### src/rtl/dmem_pkg.sv
// Shared types, requester indices and byte-merge helper for the data memory arbiter.
package dmem_pkg;

   typedef enum logic {
      IDLE   = 1'b0,
      RMW_WR = 1'b1
   } dmem_state_e;

   localparam int REQ_CORE    = 0;
   localparam int REQ_DMA     = 1;
   localparam int DMEM_DATA_W = 32;
   localparam int DMEM_BE_W   = DMEM_DATA_W / 8;

   // Per byte, take the new byte where enabled, otherwise keep the stored byte.
   function automatic logic [DMEM_DATA_W-1:0] merge_bytes(
      input logic [DMEM_DATA_W-1:0] old_word,
      input logic [DMEM_DATA_W-1:0] new_word,
      input logic [DMEM_BE_W-1:0]   be
   );
      logic [DMEM_DATA_W-1:0] merged;
      for (int b = 0; b < DMEM_BE_W; b++) begin
         merged[b*8 +: 8] = be[b] ? new_word[b*8 +: 8] : old_word[b*8 +: 8];
      end
      return merged;
   endfunction

endpackage

### src/rtl/dmem_arbiter_if.sv
// Request/response bus of both requesters plus the word-wide memory port.
interface dmem_arbiter_if
   import dmem_pkg::*;
#(
   parameter int ADDR_WIDTH = 32,
   parameter int DATA_WIDTH = DMEM_DATA_W,
   parameter int MEM_DEPTH  = 1024
);
   localparam int MEM_AW = $clog2(MEM_DEPTH);
   localparam int BE_W   = DATA_WIDTH / 8;

   logic [1:0]                 req_valid;
   logic [1:0]                 req_ready;
   logic [1:0]                 req_we;
   logic [1:0][ADDR_WIDTH-1:0] req_addr;
   logic [1:0][DATA_WIDTH-1:0] req_wdata;
   logic [1:0][BE_W-1:0]       req_be;
   logic [1:0]                 resp_valid;
   logic [DATA_WIDTH-1:0]      resp_rdata;
   logic                       resp_err;
   logic [MEM_AW-1:0]          mem_addr;
   logic                       mem_we;
   logic [DATA_WIDTH-1:0]      mem_wd;
   logic [DATA_WIDTH-1:0]      mem_rd;

   modport slave (
      input  req_valid, req_we, req_addr, req_wdata, req_be, mem_rd,
      output req_ready, resp_valid, resp_rdata, resp_err, mem_addr, mem_we, mem_wd
   );

   modport master (
      output req_valid, req_we, req_addr, req_wdata, req_be, mem_rd,
      input  req_ready, resp_valid, resp_rdata, resp_err, mem_addr, mem_we, mem_wd
   );

endinterface

### src/rtl/rr_arbiter2.sv
// Two-requester round-robin arbiter; a tie goes to whoever was not granted last.
module rr_arbiter2
   import dmem_pkg::*;
(
   input  logic       clk,
   input  logic       reset,
   input  logic [1:0] req,
   input  logic       advance,
   output logic [1:0] grant
);

   logic last_grant;

   // One-hot grant: a lone requester wins outright, a tie alternates.
   always_comb begin
      grant = req;
      if (req == 2'b11) begin
         grant = last_grant ? 2'b01 : 2'b10;
      end
   end

   // Remember the most recent winner; resets to the DMA side so the core wins the first tie.
   always_ff @(posedge clk or posedge reset) begin
      if (reset) begin
         last_grant <= 1'b1;
      end else if (advance && (grant != 2'b00)) begin
         last_grant <= grant[REQ_DMA];
      end
   end

endmodule

### src/rtl/dmem_arbiter.sv
// Shares one word-organised data memory between the core and the DMA/debug port,
// turning byte-enabled writes into read-modify-write sequences.
module dmem_arbiter
   import dmem_pkg::*;
#(
   parameter int ADDR_WIDTH = 32,
   parameter int DATA_WIDTH = DMEM_DATA_W,
   parameter int MEM_DEPTH  = 1024
)(
   input  logic          clk,
   input  logic          reset,
   dmem_arbiter_if.slave bus
);

   localparam int MEM_AW = $clog2(MEM_DEPTH);
   localparam int BE_W   = DATA_WIDTH / 8;

   dmem_state_e state;
   logic        owner;
   logic [MEM_AW-1:0]     rmw_addr;
   logic [DATA_WIDTH-1:0] rmw_data;

   logic [1:0]  arb_req;
   logic [1:0]  grant;
   logic        arb_en;
   logic        accept;
   logic        sel;
   logic        cur_we;
   logic [ADDR_WIDTH-3:0] word_idx;
   logic [DATA_WIDTH-1:0] cur_wdata;
   logic [BE_W-1:0]       cur_be;
   logic        oor;
   logic        be_full;
   logic        be_part;
   logic        do_full;
   logic        do_part;

   logic [1:0]            resp_valid_q;
   logic [DATA_WIDTH-1:0] resp_rdata_q;
   logic                  resp_err_q;

   // Grants are only handed out while idle; the RMW write cycle blocks everyone.
   assign arb_en  = (state == IDLE);
   assign arb_req = bus.req_valid & {2{arb_en}};

   rr_arbiter2 u_arb (
      .clk     (clk),
      .reset   (reset),
      .req     (arb_req),
      .advance (arb_en),
      .grant   (grant)
   );

   // Decode the granted request.
   always_comb begin
      accept    = (grant != 2'b00);
      sel       = grant[REQ_DMA];
      cur_we    = bus.req_we[sel];
      word_idx  = bus.req_addr[sel][ADDR_WIDTH-1:2];
      cur_wdata = bus.req_wdata[sel];
      cur_be    = bus.req_be[sel];
      oor       = (word_idx > (ADDR_WIDTH-2)'(MEM_DEPTH - 1));
      be_full   = &cur_be;
      be_part   = (cur_be != '0) && !be_full;
      do_full   = accept && cur_we && !oor && be_full;
      do_part   = accept && cur_we && !oor && be_part;
   end

   // Memory port: RMW write-back has priority, otherwise the accepted in-range request; zero when idle.
   always_comb begin
      bus.mem_addr = '0;
      bus.mem_we   = 1'b0;
      bus.mem_wd   = '0;
      if (state == RMW_WR) begin
         bus.mem_addr = rmw_addr;
         bus.mem_we   = 1'b1;
         bus.mem_wd   = rmw_data;
      end else if (accept && !oor) begin
         bus.mem_addr = word_idx[MEM_AW-1:0];
         if (do_full) begin
            bus.mem_we = 1'b1;
            bus.mem_wd = cur_wdata;
         end
      end
   end

   // Control FSM with registered responses; an async reset drops any pending RMW silently.
   always_ff @(posedge clk or posedge reset) begin
      if (reset) begin
         state        <= IDLE;
         owner        <= 1'b0;
         resp_valid_q <= 2'b00;
         resp_rdata_q <= '0;
         resp_err_q   <= 1'b0;
      end else begin
         resp_valid_q <= 2'b00;
         resp_rdata_q <= '0;
         resp_err_q   <= 1'b0;
         unique case (state)
            IDLE: begin
               if (do_part) begin
                  state <= RMW_WR;
                  owner <= sel;
               end else if (accept) begin
                  resp_valid_q <= grant;
                  resp_err_q   <= oor;
                  if (!cur_we && !oor) begin
                     resp_rdata_q <= bus.mem_rd;
                  end
               end
            end
            RMW_WR: begin
               state        <= IDLE;
               resp_valid_q <= owner ? 2'b10 : 2'b01;
            end
            default: state <= IDLE;
         endcase
      end
   end

   // RMW word address and merged data, captured in the accept cycle of a partial write.
   always_ff @(posedge clk) begin
      if (do_part) begin
         rmw_addr <= word_idx[MEM_AW-1:0];
         rmw_data <= merge_bytes(bus.mem_rd, cur_wdata, cur_be);
      end
   end

   assign bus.req_ready  = grant;
   assign bus.resp_valid = resp_valid_q;
   assign bus.resp_rdata = resp_rdata_q;
   assign bus.resp_err   = resp_err_q;

endmodule

### src/flat_wrapper.sv
// flat-port wrapper written by rule: the top's interface ports become plain ports
module dmem_arbiter_flat import dmem_pkg::*;
#(
   parameter int ADDR_WIDTH = 32,
   parameter int DATA_WIDTH = DMEM_DATA_W,
   parameter int MEM_DEPTH  = 1024
)
  (clk, reset, bus_req_valid, bus_req_we, bus_req_addr, bus_req_wdata, bus_req_be, bus_mem_rd, bus_req_ready, bus_resp_valid, bus_resp_rdata, bus_resp_err, bus_mem_addr, bus_mem_we, bus_mem_wd);
  dmem_arbiter_if #(.ADDR_WIDTH(ADDR_WIDTH), .DATA_WIDTH(DATA_WIDTH), .MEM_DEPTH(MEM_DEPTH)) bus_i ();
  input  logic clk;
  input  logic reset;
  input wire logic [$bits(bus_i.req_valid)-1:0] bus_req_valid;
  input wire logic [$bits(bus_i.req_we)-1:0] bus_req_we;
  input wire logic [$bits(bus_i.req_addr)-1:0] bus_req_addr;
  input wire logic [$bits(bus_i.req_wdata)-1:0] bus_req_wdata;
  input wire logic [$bits(bus_i.req_be)-1:0] bus_req_be;
  input wire logic [$bits(bus_i.mem_rd)-1:0] bus_mem_rd;
  output wire logic [$bits(bus_i.req_ready)-1:0] bus_req_ready;
  output wire logic [$bits(bus_i.resp_valid)-1:0] bus_resp_valid;
  output wire logic [$bits(bus_i.resp_rdata)-1:0] bus_resp_rdata;
  output wire logic [$bits(bus_i.resp_err)-1:0] bus_resp_err;
  output wire logic [$bits(bus_i.mem_addr)-1:0] bus_mem_addr;
  output wire logic [$bits(bus_i.mem_we)-1:0] bus_mem_we;
  output wire logic [$bits(bus_i.mem_wd)-1:0] bus_mem_wd;
  assign bus_i.req_valid = bus_req_valid;
  assign bus_i.req_we = bus_req_we;
  assign bus_i.req_addr = bus_req_addr;
  assign bus_i.req_wdata = bus_req_wdata;
  assign bus_i.req_be = bus_req_be;
  assign bus_i.mem_rd = bus_mem_rd;
  assign bus_req_ready = bus_i.req_ready;
  assign bus_resp_valid = bus_i.resp_valid;
  assign bus_resp_rdata = bus_i.resp_rdata;
  assign bus_resp_err = bus_i.resp_err;
  assign bus_mem_addr = bus_i.mem_addr;
  assign bus_mem_we = bus_i.mem_we;
  assign bus_mem_wd = bus_i.mem_wd;
  dmem_arbiter #(.ADDR_WIDTH(ADDR_WIDTH), .DATA_WIDTH(DATA_WIDTH), .MEM_DEPTH(MEM_DEPTH)) u_core (.clk(clk), .reset(reset), .bus(bus_i));
endmodule
### config.mk
export PLATFORM = asap7
export DESIGN_NAME = dmem_arbiter_flat
export DESIGN_NICKNAME = d
export VERILOG_FILES = /design/src/rtl/dmem_pkg.sv /design/src/rtl/dmem_arbiter_if.sv /design/src/rtl/rr_arbiter2.sv /design/src/rtl/dmem_arbiter.sv /design/src/flat_wrapper.sv
export SDC_FILE = /design/constraint.sdc
export NUM_CORES = 1
export LEC_CHECK = 0
export ABC_AREA = 0
export BUFFER_PORTS_ARGS = -buffer_cell BUFx2_ASAP7_75t_R
export CORE_ASPECT_RATIO = 0.9
export CORE_UTILIZATION = 45
export CORNER = BC
export DETAILED_ROUTE_END_ITERATION = 8
export PLACE_DENSITY = 0.77
export REMOVE_ABC_BUFFERS = 1
export SLEW_MARGIN = 40
export SYNTH_ARGS = -nofsm -noshare
export SYNTH_HDL_FRONTEND = slang
export SYNTH_SLANG_ARGS = --single-unit
### constraint.sdc
# times in ps, capacitances in fF
create_clock -name clk -period 350 [get_ports clk]
set_input_delay 17.5 -clock clk [delete_from_list [all_inputs] [get_ports clk]]
set_output_delay 17.5 -clock clk [all_outputs]
set_load 2 [all_outputs]
=== Word-level counts from Yosys, hierarchy flattened ===
Cells that the tools add are included.

* Register bits: 80
* Bits of input ports: 174
* Output and inout bits: 80

* Order comparisons: 2
* Eq/ne operators: 1
* Muxes and demuxes: 35
* Bitwise gates (word level): 2
* Reductions and logical operators: 15

{| class="wikitable"
|+ Operator list
! kind !! number
|-
| two-way mux 32 bit || 11
|-
| two-way mux 8 bit || 4
|-
| greater-than comparator 30 x 10 -> 1 bit, second input constant || 1
|-
| two-way mux 10 bit || 2
|-
| two-way mux 2 bit || 5
|-
| two-way mux 1 bit || 9
|-
| logical AND 1 bit || 8
|-
| two-way mux 4 bit || 2
|-
| case mux 2 bit (2 select lines) || 1
|-
| AND reduction 4 bit || 1
|-
| nonzero test 4 bit || 1
|-
| logical NOT 1 bit || 3
|-
| bitwise AND 2 bit || 1
|-
| equality test 2 bit, second input constant || 1
|-
| < comparator 1 x 2 -> 1 bit, second input constant || 1
|-
| case mux 1 bit (2 select lines) || 1
|-
| AND reduction 2 bit || 1
|-
| nonzero test 2 bit || 1
|-
| NOT 1 bit || 1
|}

=== Logic depth before layout (Yosys ltp) ===
Gate-level depths: netlist of the first run.

* Depth in word-level cells: 13
* Depth in mapped cells: 11

=== Cells and area by module ===
Synthesis of the first run repeated with hierarchy kept, for this count alone.

* Cells, all modules: 571
* Area total of the unflattened synthesis: 71.777 um^2

{| class="wikitable"
|+ Modules (own cells, without submodules)
! module !! instances !! cells an instance !! area an instance (um^2) !! sequential area each (um^2)
|-
| dmem_arbiter || 1 || 562 || 70.757 || 26.273
|-
| rr_arbiter2 || 1 || 9 || 1.021 || 0.379
|}

=== Worst setup path after synthesis of the first run ===
OpenSTA, ideal clock, no wires.

* Path kind: reg-to-reg
* Start: reg u_core.state
* End: reg u_core.rmw_data[22]
* Library setup time: 15.0 ps
* Arrival time: 249.9 ps
* Required time: 335.0 ps
* Path slack: 85.1 ps
* Cell stages (with the launch flop): 12
* Buffers on the path: 5
* Clock period less this slack: 264.9 ps
* Path through: DFFASRHQNx1 -> BUFx6f -> AND2x4 -> BUFx6f -> OA211x2 -> AO21x1 -> BUFx2 -> OR4x1 -> BUFx6f -> NAND3x2 -> BUFx6f -> OA21x2

* Cells in the longest elaborated chain, start to end: 10
* Elaborated cells between the ends (all ways): 23
* Classes of those cells: order compare: 1; eq/ne: 1; mux: 10; bitwise: 2; reduce/logical: 9

{| class="wikitable"
|+ RTL lines
! what !! RTL line !! source
|-
| from (decl) || dmem_arbiter.sv:18 || <nowiki>dmem_state_e state;</nowiki>
|-
| from (signal assigned) || dmem_arbiter.sv:90 || <nowiki>state <= IDLE;</nowiki>
|-
| from (signal assigned) || dmem_arbiter.sv:102 || <nowiki>state <= RMW_WR;</nowiki>
|-
| from (signal assigned) || dmem_arbiter.sv:113 || <nowiki>state <= IDLE;</nowiki>
|-
| NOT 1 bit (no line) (*) || -- ||
|-
| bitwise AND 2 bit (*) || dmem_arbiter.sv:44 || <nowiki>assign arb_req = bus.req_valid & {2{arb_en}};</nowiki>
|-
| equality test 2 bit || rr_arbiter2.sv:17 || <nowiki>if (req == 2'b11) begin</nowiki>
|-
| two-way mux 2 bit (*) || rr_arbiter2.sv:17 ||
|-
| two-way mux 32 bit (not written as such) or two-way mux 4 bit (tied branches) (2 in a row) || dmem_arbiter.sv:59, dmem_arbiter.sv:61 ||
|-
| greater-than comparator 30 x 10 -> 1 bit or AND reduction 4 bit (tied branches) || dmem_arbiter.sv:62, dmem_arbiter.sv:63 ||
|-
| logical NOT 1 bit, on equally long branches || dmem_arbiter.sv:66, dmem_arbiter.sv:64 ||
|-
| logical AND 1 bit, on equally long branches || dmem_arbiter.sv:66, dmem_arbiter.sv:64 ||
|-
| logical AND 1 bit || dmem_arbiter.sv:66 || <nowiki>do_part = accept && cur_we && !oor && be_part;</nowiki>
|-
| to (signal assigned) || dmem_arbiter.sv:125 || <nowiki>rmw_data <= merge_bytes(bus.mem_rd, cur_wdata, cur_be);</nowiki>
|-
| to (decl) || dmem_arbiter.sv:21 || <nowiki>logic [DATA_WIDTH-1:0] rmw_data;</nowiki>
|}

Every way passes the cells marked *; elsewhere a longest branch is shown, timed or not. The select of a mux whose other input is x is not followed.
A chain may end at the register's enable or synchronous reset.

=== Final worst setup path of the first run ===
* Start: reg u_core.state
* End: out bus_mem_wd[4]

* Cells in the longest elaborated chain, start to end: 13
* Elaborated cells between the ends (all ways): 23
* Classes of those cells: order compare: 1; eq/ne: 1; mux: 12; bitwise: 2; reduce/logical: 7

{| class="wikitable"
|+ RTL lines
! what !! RTL line !! source
|-
| NOT 1 bit (no line) || -- ||
|-
| bitwise AND 2 bit || dmem_arbiter.sv:44 ||
|-
| equality test 2 bit || rr_arbiter2.sv:17 ||
|-
| two-way mux 2 bit || rr_arbiter2.sv:17 ||
|-
| two-way mux 32 bit (not written as such) (2 in a row) || dmem_arbiter.sv:59 || <nowiki>word_idx = bus.req_addr[sel][ADDR_WIDTH-1:2];</nowiki>
|-
| greater-than comparator 30 x 10 -> 1 bit || dmem_arbiter.sv:62 || <nowiki>oor = (word_idx > (ADDR_WIDTH-2)'(MEM_DEPTH - 1));</nowiki>
|-
| logical NOT 1 bit || dmem_arbiter.sv:65, dmem_arbiter.sv:78 ||
|-
| logical AND 1 bit (2 in a row) || dmem_arbiter.sv:65 || <nowiki>do_full = accept && cur_we && !oor && be_full;</nowiki>
|-
| two-way mux 32 bit || dmem_arbiter.sv:80 || <nowiki>if (do_full) begin</nowiki>
|-
| two-way mux 32 bit || dmem_arbiter.sv:78 || <nowiki>end else if (accept && !oor) begin</nowiki>
|-
| two-way mux 32 bit (*) || dmem_arbiter.sv:74 || <nowiki>if (state == RMW_WR) begin</nowiki>
|-
| to (decl) || flat_wrapper.sv:24 || <nowiki>output wire logic [$bits(bus_i.mem_wd)-1:0] bus_mem_wd;</nowiki>
|}

Marks and branches as above.

==> flow_summary_export.csv, run 1 <==
group,metric,value,unit
critical_path,crit_type,"flip-flop to output port",
critical_path,critPathMaxFanout,23,
clock_tree,root_buffer,"BUFx4",
yosys,synth_commonest_cells,"INVx1 (75), OA211x2 (69), OA21x2 (66), OR2x2 (64), BUFx2 (47)",
min_path,hold_path_class,"primary input to flip-flop",
global_routing,grt_use_total,11.8,%
critical_path,startpoint_type,"flip-flop",
placed_design,place_area,98.3,sq um
sta,worst_slack,17.1,ps
yosys,async_reset_ff_share,47.5,%
layout,n_antenna_cell,0,
critical_path,crit_path_max_incr_delay,48,ps
power_and_ir_drop,power_density,7130,mW/mm^2
sta,post-route-period-util,95.1,%
placed_design,dpl.cell_count,942,
clock_tree,htreeDepth,3,
clock_tree,cts_tree,"built",
clock_tree,cts.sinks,80,
sta,period_minus_slack,333,ps
yosys,yosys.area.top_type,"DFFASRHQNx1",
placed_design,place_hpwl,1.58,mm
job,cap_violations,0,
sta,maxSlewHeadroom,45.1,%
yosys,netlist_instances,605,
clock_tree,numCtsBuffers,9,
floorplan,die_h,14.6,microns
route,vias,7331,
run_status,status,"finished, final reports clean",
layout,finish.utilization,61.7,%
clock_tree,clk_latency,48,ps
yosys,yosysSeqAreaShare,33.8,%
route,drt-pass1-iter-count,4,
yosys,ys_types,26,
yosys,avgSynthCellArea,0.130,sq um
critical_path,cpMaxStageDelayCell,"DFFASRHQNx1",
critical_path,crit_chain,"AND2x4 -> BUFx6f -> OA211x2 -> AO21x2 -> AND4x1 -> AO21x2 -> BUFx6f -> OA211x2 -> BUFx2",
placed_design,dp_slack,12.3,ps
sta,drv_slew,0,
clock_tree,clkSlewWorstSetupHoldPaths,19,ps
yosys,synth.most_common_cell,"INVx1",
layout,final_cell_area,106,sq um
yosys,synthTopCellsByArea,"DFFASRHQNx1 (18%), DFFHQNx1 (16%), OA211x2 (10%)",
yosys,ys_ff_latch,80,
yosys,synth-main-ff-cell,"DFFHQNx1",
critical_path,endpoint_kind,"output port",
global_routing,grt_pass1_wl,3.45,mm
floorplan,initial_core_util,45.8,%
route,viasPerCell,7.06,
route,postRouteAntennaNets,0,
layout,instances_no_fill,1039,
global_routing,grt_pass1_vias,6915,
yosys,synth_top_area_share,18.3,%
layout,drive_gt1_share,65.0,%
power_and_ir_drop,p_leak,66.7,nW
layout,fillers,949,
route,totalWireLength,2.28,mm
layout,nets,1116,
floorplan,fp-row-count,46,
sta,rsz0062_at_grt,"no",
sta,finalClockSkew,3.38,ps
sta,worst_pin_slew,176,ps
critical_path,arrival,315,ps
global_routing,grt.overflow.total,0,
power_and_ir_drop,power,0.759,mW
route,avgRoutedWirePerCell,2.20,microns
placed_design,gp_congestion,0.596,
clock_tree,cts_buffer_depth,2,
critical_path,worstPathRequired,333,ps
layout,syn_to_final_growth,34.9,%
sta,finalHoldViolCount,0,
floorplan,io_pins,254,
yosys,netlist_area,78.9,sq um
floorplan,dieArea,232,sq um
route,drt_iter0_markers,122,
yosys,yosysWarnings,1,
sta,fmaxAchievable,3000,MHz
floorplan,core,172,sq um
sta,setup_viol,0,
route,drcViolationCount,0,
global_routing,grt_max_degree,46,
placed_design,io_buffers,249,
floorplan,die_x,16.0,microns
power_and_ir_drop,ir_worst_vdd,2600,uV
-- flip-flops by register name, summed over array words and instances, names as in the netlist --
name                     flops
u_core.bus.resp_err          1
u_core.bus.resp_rdata       32
u_core.bus.resp_valid        2
u_core.owner                 1
u_core.rmw_addr             10
u_core.rmw_data             32
u_core.state                 1
u_core.u_arb.last_grant      1
-- cell usage in the layout, fill, tap and decap left out, types with 25 or more instances in the layout --
| cell type | n |
|---|---|
| BUFx2 | 326 |
| OR2x2 | 64 |
| AND3x1 | 33 |
| DFFASRHQNx1 | 38 |
| AOI21x1 | 25 |
| INVx1 | 75 |
| OA211x2 | 69 |
| DFFHQNx1 | 42 |
| TIEHIx1 | 38 |
| AO21x1 | 34 |
| AO31x2 | 32 |
| OA21x2 | 66 |
-- power by group --
group | switching, mW | leakage, nW | total (mW) | internal, mW
sequential | 0.000563 | 10.4 | 0.275 | 0.274
combinational | 0.100 | 54.6 | 0.222 | 0.122
clock | 0.126 | 1.69 | 0.262 | 0.136
-- final timing paths --
path,from,to,slack [ps],cells after the start
min in group asynchronous,reset,u_core.bus.resp_rdata[26],4,2
worst max-delay path,u_core.state,bus_mem_wd[4],17,9
worst min register to register,u_core.rmw_addr[9],u_core.rmw_addr[9],38,1
worst min-delay path,bus_mem_rd[5],u_core.bus.resp_rdata[5],2,4
max in group asynchronous,reset,u_core.bus.resp_rdata[21],270,3
worst max register to register,u_core.u_arb.last_grant,u_core.bus.resp_valid[1],22,7
-- cell type report --
| type | count | area (sq um) | area share, % |
|---|---|---|---|
| inverter | 75 | 3.28 | 3.08 |
| multi-input combinational | 390 | 44.1 | 41.5 |
| tie | 38 | 1.66 | 1.56 |
| clock inverter | 3 | 0.233 | 0.219 |
| tap | 92 | 2.68 | 2.52 |
| sequential | 80 | 26.7 | 25.1 |
| timing repair buffer | 348 | 26.0 | 24.4 |
| clock buffer | 13 | 1.79 | 1.69 |
-- cell families (layout without fill, tap and decap cells) --
family	Yosys count	after routing	share of synthesized area, %
flip-flops	80	80	33.8
AO/OA/AOI/OAI	246	246	39.0
other	1	38	0.0555
buffers and inverters	134	439	10.3
AND/OR/NAND/NOR	144	144	16.9
-- per-stage QoR --
stage | hold WS (ps) | TNS [ps]
3_5_place_dp | 29.5 | 0
2_1_floorplan | 16.3 | -26009
5_1_grt | 0.0220 | 0
3_3_place_gp | 29.4 | 0
4_1_cts | 0.0693 | 0
6_report | 2.27 | 0
-- layer usage --
metal	vias up	wire (microns)	GRT usage, %	part of all wire, %
M1	2771	-	-	-
M2	3839	830	26.4	36
M3	627	980	21.6	43
M4	94	381	6.34	17
M5	0	89	3.53	3.9
M6	0	0	0	0
M7	-	0	0	0
-- repair_timing --
| action | 4_1_cts | 5_1_grt |
|---|---|---|
| hold buffers | 68 | 9 |
| endpoints found under the hold margin | 66 | 9 |
| setup buffers | 3 | 1 |
| endpoints found under the setup margin | 33 | 19 |
| gates resized for setup | 6 | 1 |
| pin swaps | 0 | 1 |
-- worst max-delay path, delay by kind of cell (launching register included) --
| kind | cells | cell delay [ps] |
|---|---|---|
| compound gates | 4 | 111 |
| flops | 1 | 48 |
| buf+inv | 3 | 54 |
| simple gates | 2 | 44 |
Note: power is estimated with default switching activity, not from simulation.
==> inputs of run 2 (changes only) <==
--- a/config.mk
+++ b/config.mk
@@ -7,7 +7,7 @@
 export LEC_CHECK = 0
 export ABC_AREA = 0
 export BUFFER_PORTS_ARGS = -buffer_cell BUFx2_ASAP7_75t_R
-export CORE_ASPECT_RATIO = 0.9
+export CORE_ASPECT_RATIO = 1.1
 export CORE_UTILIZATION = 45
 export CORNER = BC
 export DETAILED_ROUTE_END_ITERATION = 8
==> run 2 against run 1 <==
  * Design area grew 0.56%
  * Largest power group unchanged
  * Sequential share of layout area fell by 0.14 points
  * Final cell count rose by 1.3%
  * Combinational power barely moved
  * Non-clock buffer count rose by 5
  * Critical path type unchanged
  * Fmax is 0.80% higher
  * First-iteration DRC count is 41% lower
  * Flip-flop and latch count is the same
==> flow_summary_export.csv, run 2 (same netlist as run 1, synthesis figures left out) <==
group,metric,value,unit
sta,maxSlewHeadroom,67.3,%
route,avgRoutedWirePerCell,2.15,microns
critical_path,worst-r2r-setup-slack,23,ps
critical_path,r2r-start,"u_core.state",
global_routing,grt_use_total,11.5,%
min_path,hold_start,"bus_mem_rd[10]",
floorplan,initial_core_util,45.5,%
global_routing,use_m4,5.55,%
route,drt_iter0_markers,72,
floorplan,fp-row-count,51,
global_routing,grt.overflow.total,0,
sta,setup_viol,0,
min_path,min_path_cells,4,
sta,period_minus_slack,330,ps
sta,rsz0062_at_grt,"no",
sta,post-route-period-util,94.4,%
global_routing,use_m3,23.6,%
min_path,holdPathEnd,"u_core.bus.resp_rdata[10]",
critical_path,crit_start,"u_core.state",
clock_tree,cts_buffer_depth,2,
layout,final_common_cell,"BUFx2",
route,viasPerCell,6.89,
placed_design,place_hpwl,1.56,mm
critical_path,worstPathRequired,333,ps
clock_tree,root_buffer,"BUFx4",
layout,finish.utilization,61.8,%
power_and_ir_drop,ir_worst_vdd,2710,uV
layout,fillers,930,
global_routing,gr-usage-m2,23.7,%
route,drt-pass1-iter-count,4,
floorplan,die_x,14.6,microns
clock_tree,clk_latency,47,ps
critical_path,r2r_end,"u_core.bus.resp_valid[1]",
global_routing,grt_pass1_wl,3.38,mm
placed_design,dp_slack,21.9,ps
layout,drive_gt1_share,64.9,%
job,cap_violations,0,
layout,nets,1121,
critical_path,cp_top_family,"compound AO/OA/AOI/OAI gates",
critical_path,arrival,313,ps
power_and_ir_drop,power_density,6840,mW/mm^2
critical_path,startpoint_type,"flip-flop",
run_status,status,"finished, final reports clean",
placed_design,gp_congestion,0.587,
clock_tree,htreeDepth,3,
sta,finalClockSkew,3.02,ps
sta,finalHoldViolCount,0,
layout,mostFrequentLayoutCells,"BUFx2 (333), INVx1 (75), OA211x2 (69)",
sta,worst_slack,19.7,ps
clock_tree,numCtsBuffers,9,
clock_tree,cts_tree,"built",
clock_tree,clkSlewWorstSetupHoldPaths,20,ps
critical_path,cpMaxStageDelayCell,"DFFASRHQNx1",
critical_path,crit_path_max_incr_delay,49,ps
sta,drv_slew,0,
route,drcViolationCount,0,
route,vias,7258,
critical_path,path_buf_inv,3,
route,postRouteAntennaNets,0,
sta,fmaxAchievable,3030,MHz
critical_path,worstRegToRegCells,9,
power_and_ir_drop,power,0.731,mW
layout,multiInputGateArea,44.1,sq um
clock_tree,cts.sinks,80,
critical_path,crit_chain,"AND2x6 -> OAI21x1 -> BUFx3 -> AO21x2 -> AND4x1 -> AO21x2 -> BUFx3 -> OA211x2 -> BUFx2",
global_routing,grt_max_degree,46,
route,totalWireLength,2.26,mm
layout,seq_area,26.7,sq um
placed_design,io_buffers,249,
global_routing,grt_pass1_vias,7019,
layout,syn_to_final_growth,35.7,%
sta,worst_pin_slew,105,ps
critical_path,endpoint_kind,"output port",
floorplan,die_h,15.9,microns
floorplan,io_pins,254,
layout,n_antenna_cell,0,
min_path,hold_path_class,"primary input to flip-flop",
global_routing,top_usage_layer,"M2",
floorplan,core,173,sq um
critical_path,crit_type,"flip-flop to output port",
floorplan,dieArea,232,sq um
power_and_ir_drop,p_leak,67.1,nW
critical_path,critPathMaxFanout,38,
run 2: worst max path at each step:
stage / end / slack [ps] / depth (start not counted)
after floorplan: u_core.rmw_data[0] / -291 / 6
after global placement: u_core.bus.resp_valid[1] / 26 / 9
after detailed placement: u_core.bus.resp_valid[1] / 22 / 9
after CTS: bus_mem_wd[1] / 2 / 9
after global routing: bus_mem_wd[4] / 8 / 9
final: bus_mem_wd[4] / 20 / 9
run 2: worst register-to-register path, stage by stage (launching register included):
cell and delay [ps]:
DFFASRHQNx1 49, AND2x6 32, OAI21x1 21, BUFx3 19
BUFx3 30, AOI21x1 33, OR4x2 45, BUFx6f 31
AND5x1 43, OAI22x1 12
run 2: metrics by stage:
step                      hold WS [ps]  instances  area, sq um  TNS [ps]
after global routing           0.00903       1053          107         0
after global placement            29.5        952         98.7         0
after floorplan                   16.3        583         75.6    -26009
after detailed placement          29.6        952         98.7         0
after CTS                        0.137       1036          106         0
final                             2.16       1053          107         0
run 2: layout make-up:
cell class	count	area share, %
tap	102	2.78
tie	38	1.55
clock buffer	13	1.43
inverter	75	3.07
timing repair buffer	353	24.9
clock inverter	2	0.150
sequential	80	24.9
multi-input combinational	390	41.2
run 2: repair_timing:
action	in CTS	in global routing
gates resized for setup	6	4
hold endpoints to repair	74	13
setup buffers	0	3
endpoints found under the setup margin	32	18
hold buffers	69	13
gates cloned	0	1
run 2: layer usage:
metal,vias to the layer above,wire [microns]
M1,2780,-
M2,3795,786
M3,556,1050
M4,127,317
M5,0,111
M6,0,0
M7,-,0
run 2: power by group:
part / switching (mW) / internal [mW] / total, mW
clock network: 0.122 / 0.110 / 0.232
logic: 0.100 / 0.124 / 0.224
registers: 0.000669 / 0.274 / 0.275
==> inputs of run 3 (changes only) <==
==> constraint.sdc (replaced) <==
# times in ps, capacitances in fF
create_clock -name clk -period 380 [get_ports clk]
set_input_delay 19 -clock clk [delete_from_list [all_inputs] [get_ports clk]]
set_output_delay 19 -clock clk [all_outputs]
set_load 2 [all_outputs]
==> run 3 against run 2 <==
  * Utilization decreased by 0.93 points
  * Total power decreased by 10%
  * Largest power group unchanged
  * Clock skew about the same
  * Design area decreased by 1.5%
  * Critical path depth unchanged
  * Clock power decreased by 13%
  * Combinational power decreased by 8.9%
==> flow_summary_export.csv, run 3 (same netlist as run 1, synthesis figures left out) <==
group,metric,value,unit
floorplan,initial_core_util,45.5,%
placed_design,place_hpwl,1.53,mm
layout,n_antenna_cell,0,
clock_tree,htreeDepth,3,
route,totalWireLength,2.23,mm
critical_path,cpMaxStageDelayCell,"DFFASRHQNx1",
route,drt_iter0_markers,145,
route,drt-pass1-iter-count,4,
critical_path,cpMostUsedCell,"AO21x2",
layout,multiInputGateArea,44.1,sq um
min_path,hold_path_class,"primary input to flip-flop",
critical_path,endpoint_kind,"output port",
sta,setup_viol,0,
route,viasPerCell,7.00,
layout,seq_area,26.7,sq um
run_status,status,"finished, final reports clean",
critical_path,arrival,359,ps
power_and_ir_drop,p_leak,65.4,nW
floorplan,core,173,sq um
placed_design,gp_congestion,0.583,
sta,period_minus_slack,378,ps
clock_tree,clkSlewWorstSetupHoldPaths,20,ps
placed_design,place_area,98.0,sq um
layout,syn_to_final_growth,33.6,%
clock_tree,root_buffer,"BUFx4",
critical_path,crit_chain,"AND2x4 -> OAI21x1 -> BUFx8 -> AO21x2 -> AND4x1 -> AO21x2 -> BUFx4f -> OA211x2 -> BUFx2",
job,cap_violations,0,
sta,post-route-period-util,99.4,%
sta,worst_pin_slew,157,ps
route,drcViolationCount,0,
power_and_ir_drop,power_density,6250,mW/mm^2
clock_tree,numCtsBuffers,9,
critical_path,critPathMaxFanout,43,
global_routing,grt_pass1_vias,6956,
clock_tree,cts_buffer_depth,2,
route,avgRoutedWirePerCell,2.15,microns
sta,maxSlewHeadroom,51.0,%
critical_path,startpoint_type,"flip-flop",
floorplan,die_x,14.6,microns
global_routing,grt_max_degree,46,
layout,final_common_cell,"BUFx2",
global_routing,grt.overflow.total,0,
sta,finalClockSkew,3.04,ps
clock_tree,clk_latency,47,ps
critical_path,crit_path_max_incr_delay,47,ps
route,postRouteAntennaNets,0,
floorplan,fp-row-count,51,
clock_tree,cts_tree,"built",
global_routing,grt_pass1_wl,3.40,mm
placed_design,io_buffers,249,
route,vias,7255,
floorplan,io_pins,254,
sta,worst_hold_slack,3.33,ps
critical_path,crit_type,"flip-flop to output port",
layout,final_cell_area,105,sq um
sta,fmaxAchievable,2650,MHz
power_and_ir_drop,ir_worst_vdd,2270,uV
floorplan,dieArea,232,sq um
sta,finalHoldViolCount,0,
sta,finalSetupTns,0,ps
sta,drv_slew,0,
layout,fillers,994,
layout,nets,1103,
layout,drive_gt1_share,64.7,%
critical_path,worstPathRequired,361,ps
clock_tree,cts.sinks,80,
layout,mostFrequentLayoutCells,"BUFx2 (318), INVx1 (74), OA211x2 (69)",
floorplan,die_h,15.9,microns
global_routing,grt_use_total,11.5,%
-- run 3: power by group --
part,switching (mW),internal (mW)
sequential,0.000541,0.253
clock,0.111,0.0904
combinational,0.0917,0.112
-- run 3: per-layer routing --
layer | routed length (microns) | up-vias | GRT usage (%)
M2 | 813 | 3849 | 24.9
M3 | 1010 | 533 | 22.6
M1 | - | 2745 | -
M5 | 109 | 0 | 3.62
M6 | 0 | 0 | 0
M4 | 288 | 128 | 5.35
M7 | 0 | - | 0
-- run 3: final timing paths --
path                                    start                   endpoint  slack [ps]  cells past startpoint
setup reg to reg                 u_core.state   u_core.bus.resp_valid[1]          32                      8
setup / recovery                 u_core.state              bus_mem_wd[1]           2                      9
hold / removal                 bus_mem_rd[12]  u_core.bus.resp_rdata[12]           3                      4
hold reg to reg            u_core.rmw_addr[9]         u_core.rmw_addr[9]          38                      1
min in group asynchronous               reset  u_core.bus.resp_rdata[29]           7                      2
max in group asynchronous               reset  u_core.bus.resp_rdata[11]         294                      3
-- run 3: timing repair --
action / in CTS / in global routing
setup buffers: 0 / 5
hold buffers: 66 / 1
gates resized for setup: 5 / 3
pin swaps: 0 / 4
hold endpoints to repair: 48 / 1
setup endpoints to repair: 19 / 19
-- run 3: metrics by stage --
| step | instances | total power [mW] | setup slack (ps) | utilization [%] |
|---|---|---|---|---|
| after global placement | 946 | 0.443 | 43.1 | 56.6 |
| after floorplan | 583 | 0.384 | -261 | - |
| final | 1036 | 0.659 | 2.35 | 60.8 |
| after global routing | 1036 | 0.677 | -6.05 | 60.8 |
| after CTS | 1028 | 0.654 | 8.04 | 60.3 |
| after detailed placement | 946 | 0.444 | 38.7 | 56.6 |
-- run 3: cell type report --
| cell class | instances | share of cell area (%) |
|---|---|---|
| sequential | 80 | 25.3 |
| clock buffer | 14 | 1.40 |
| multi-input combinational | 390 | 41.9 |
| inverter | 75 | 3.13 |
| tap | 102 | 2.82 |
| clock inverter | 2 | 0.138 |
| tie | 38 | 1.58 |
| timing repair buffer | 335 | 23.8 |
-- run 3: critical path: cells and delay by family (launching register included) --
family | cells | cell delay, ps
flops | 1 | 47
buf+inv | 3 | 72
compound gates | 4 | 116
simple gates | 2 | 47
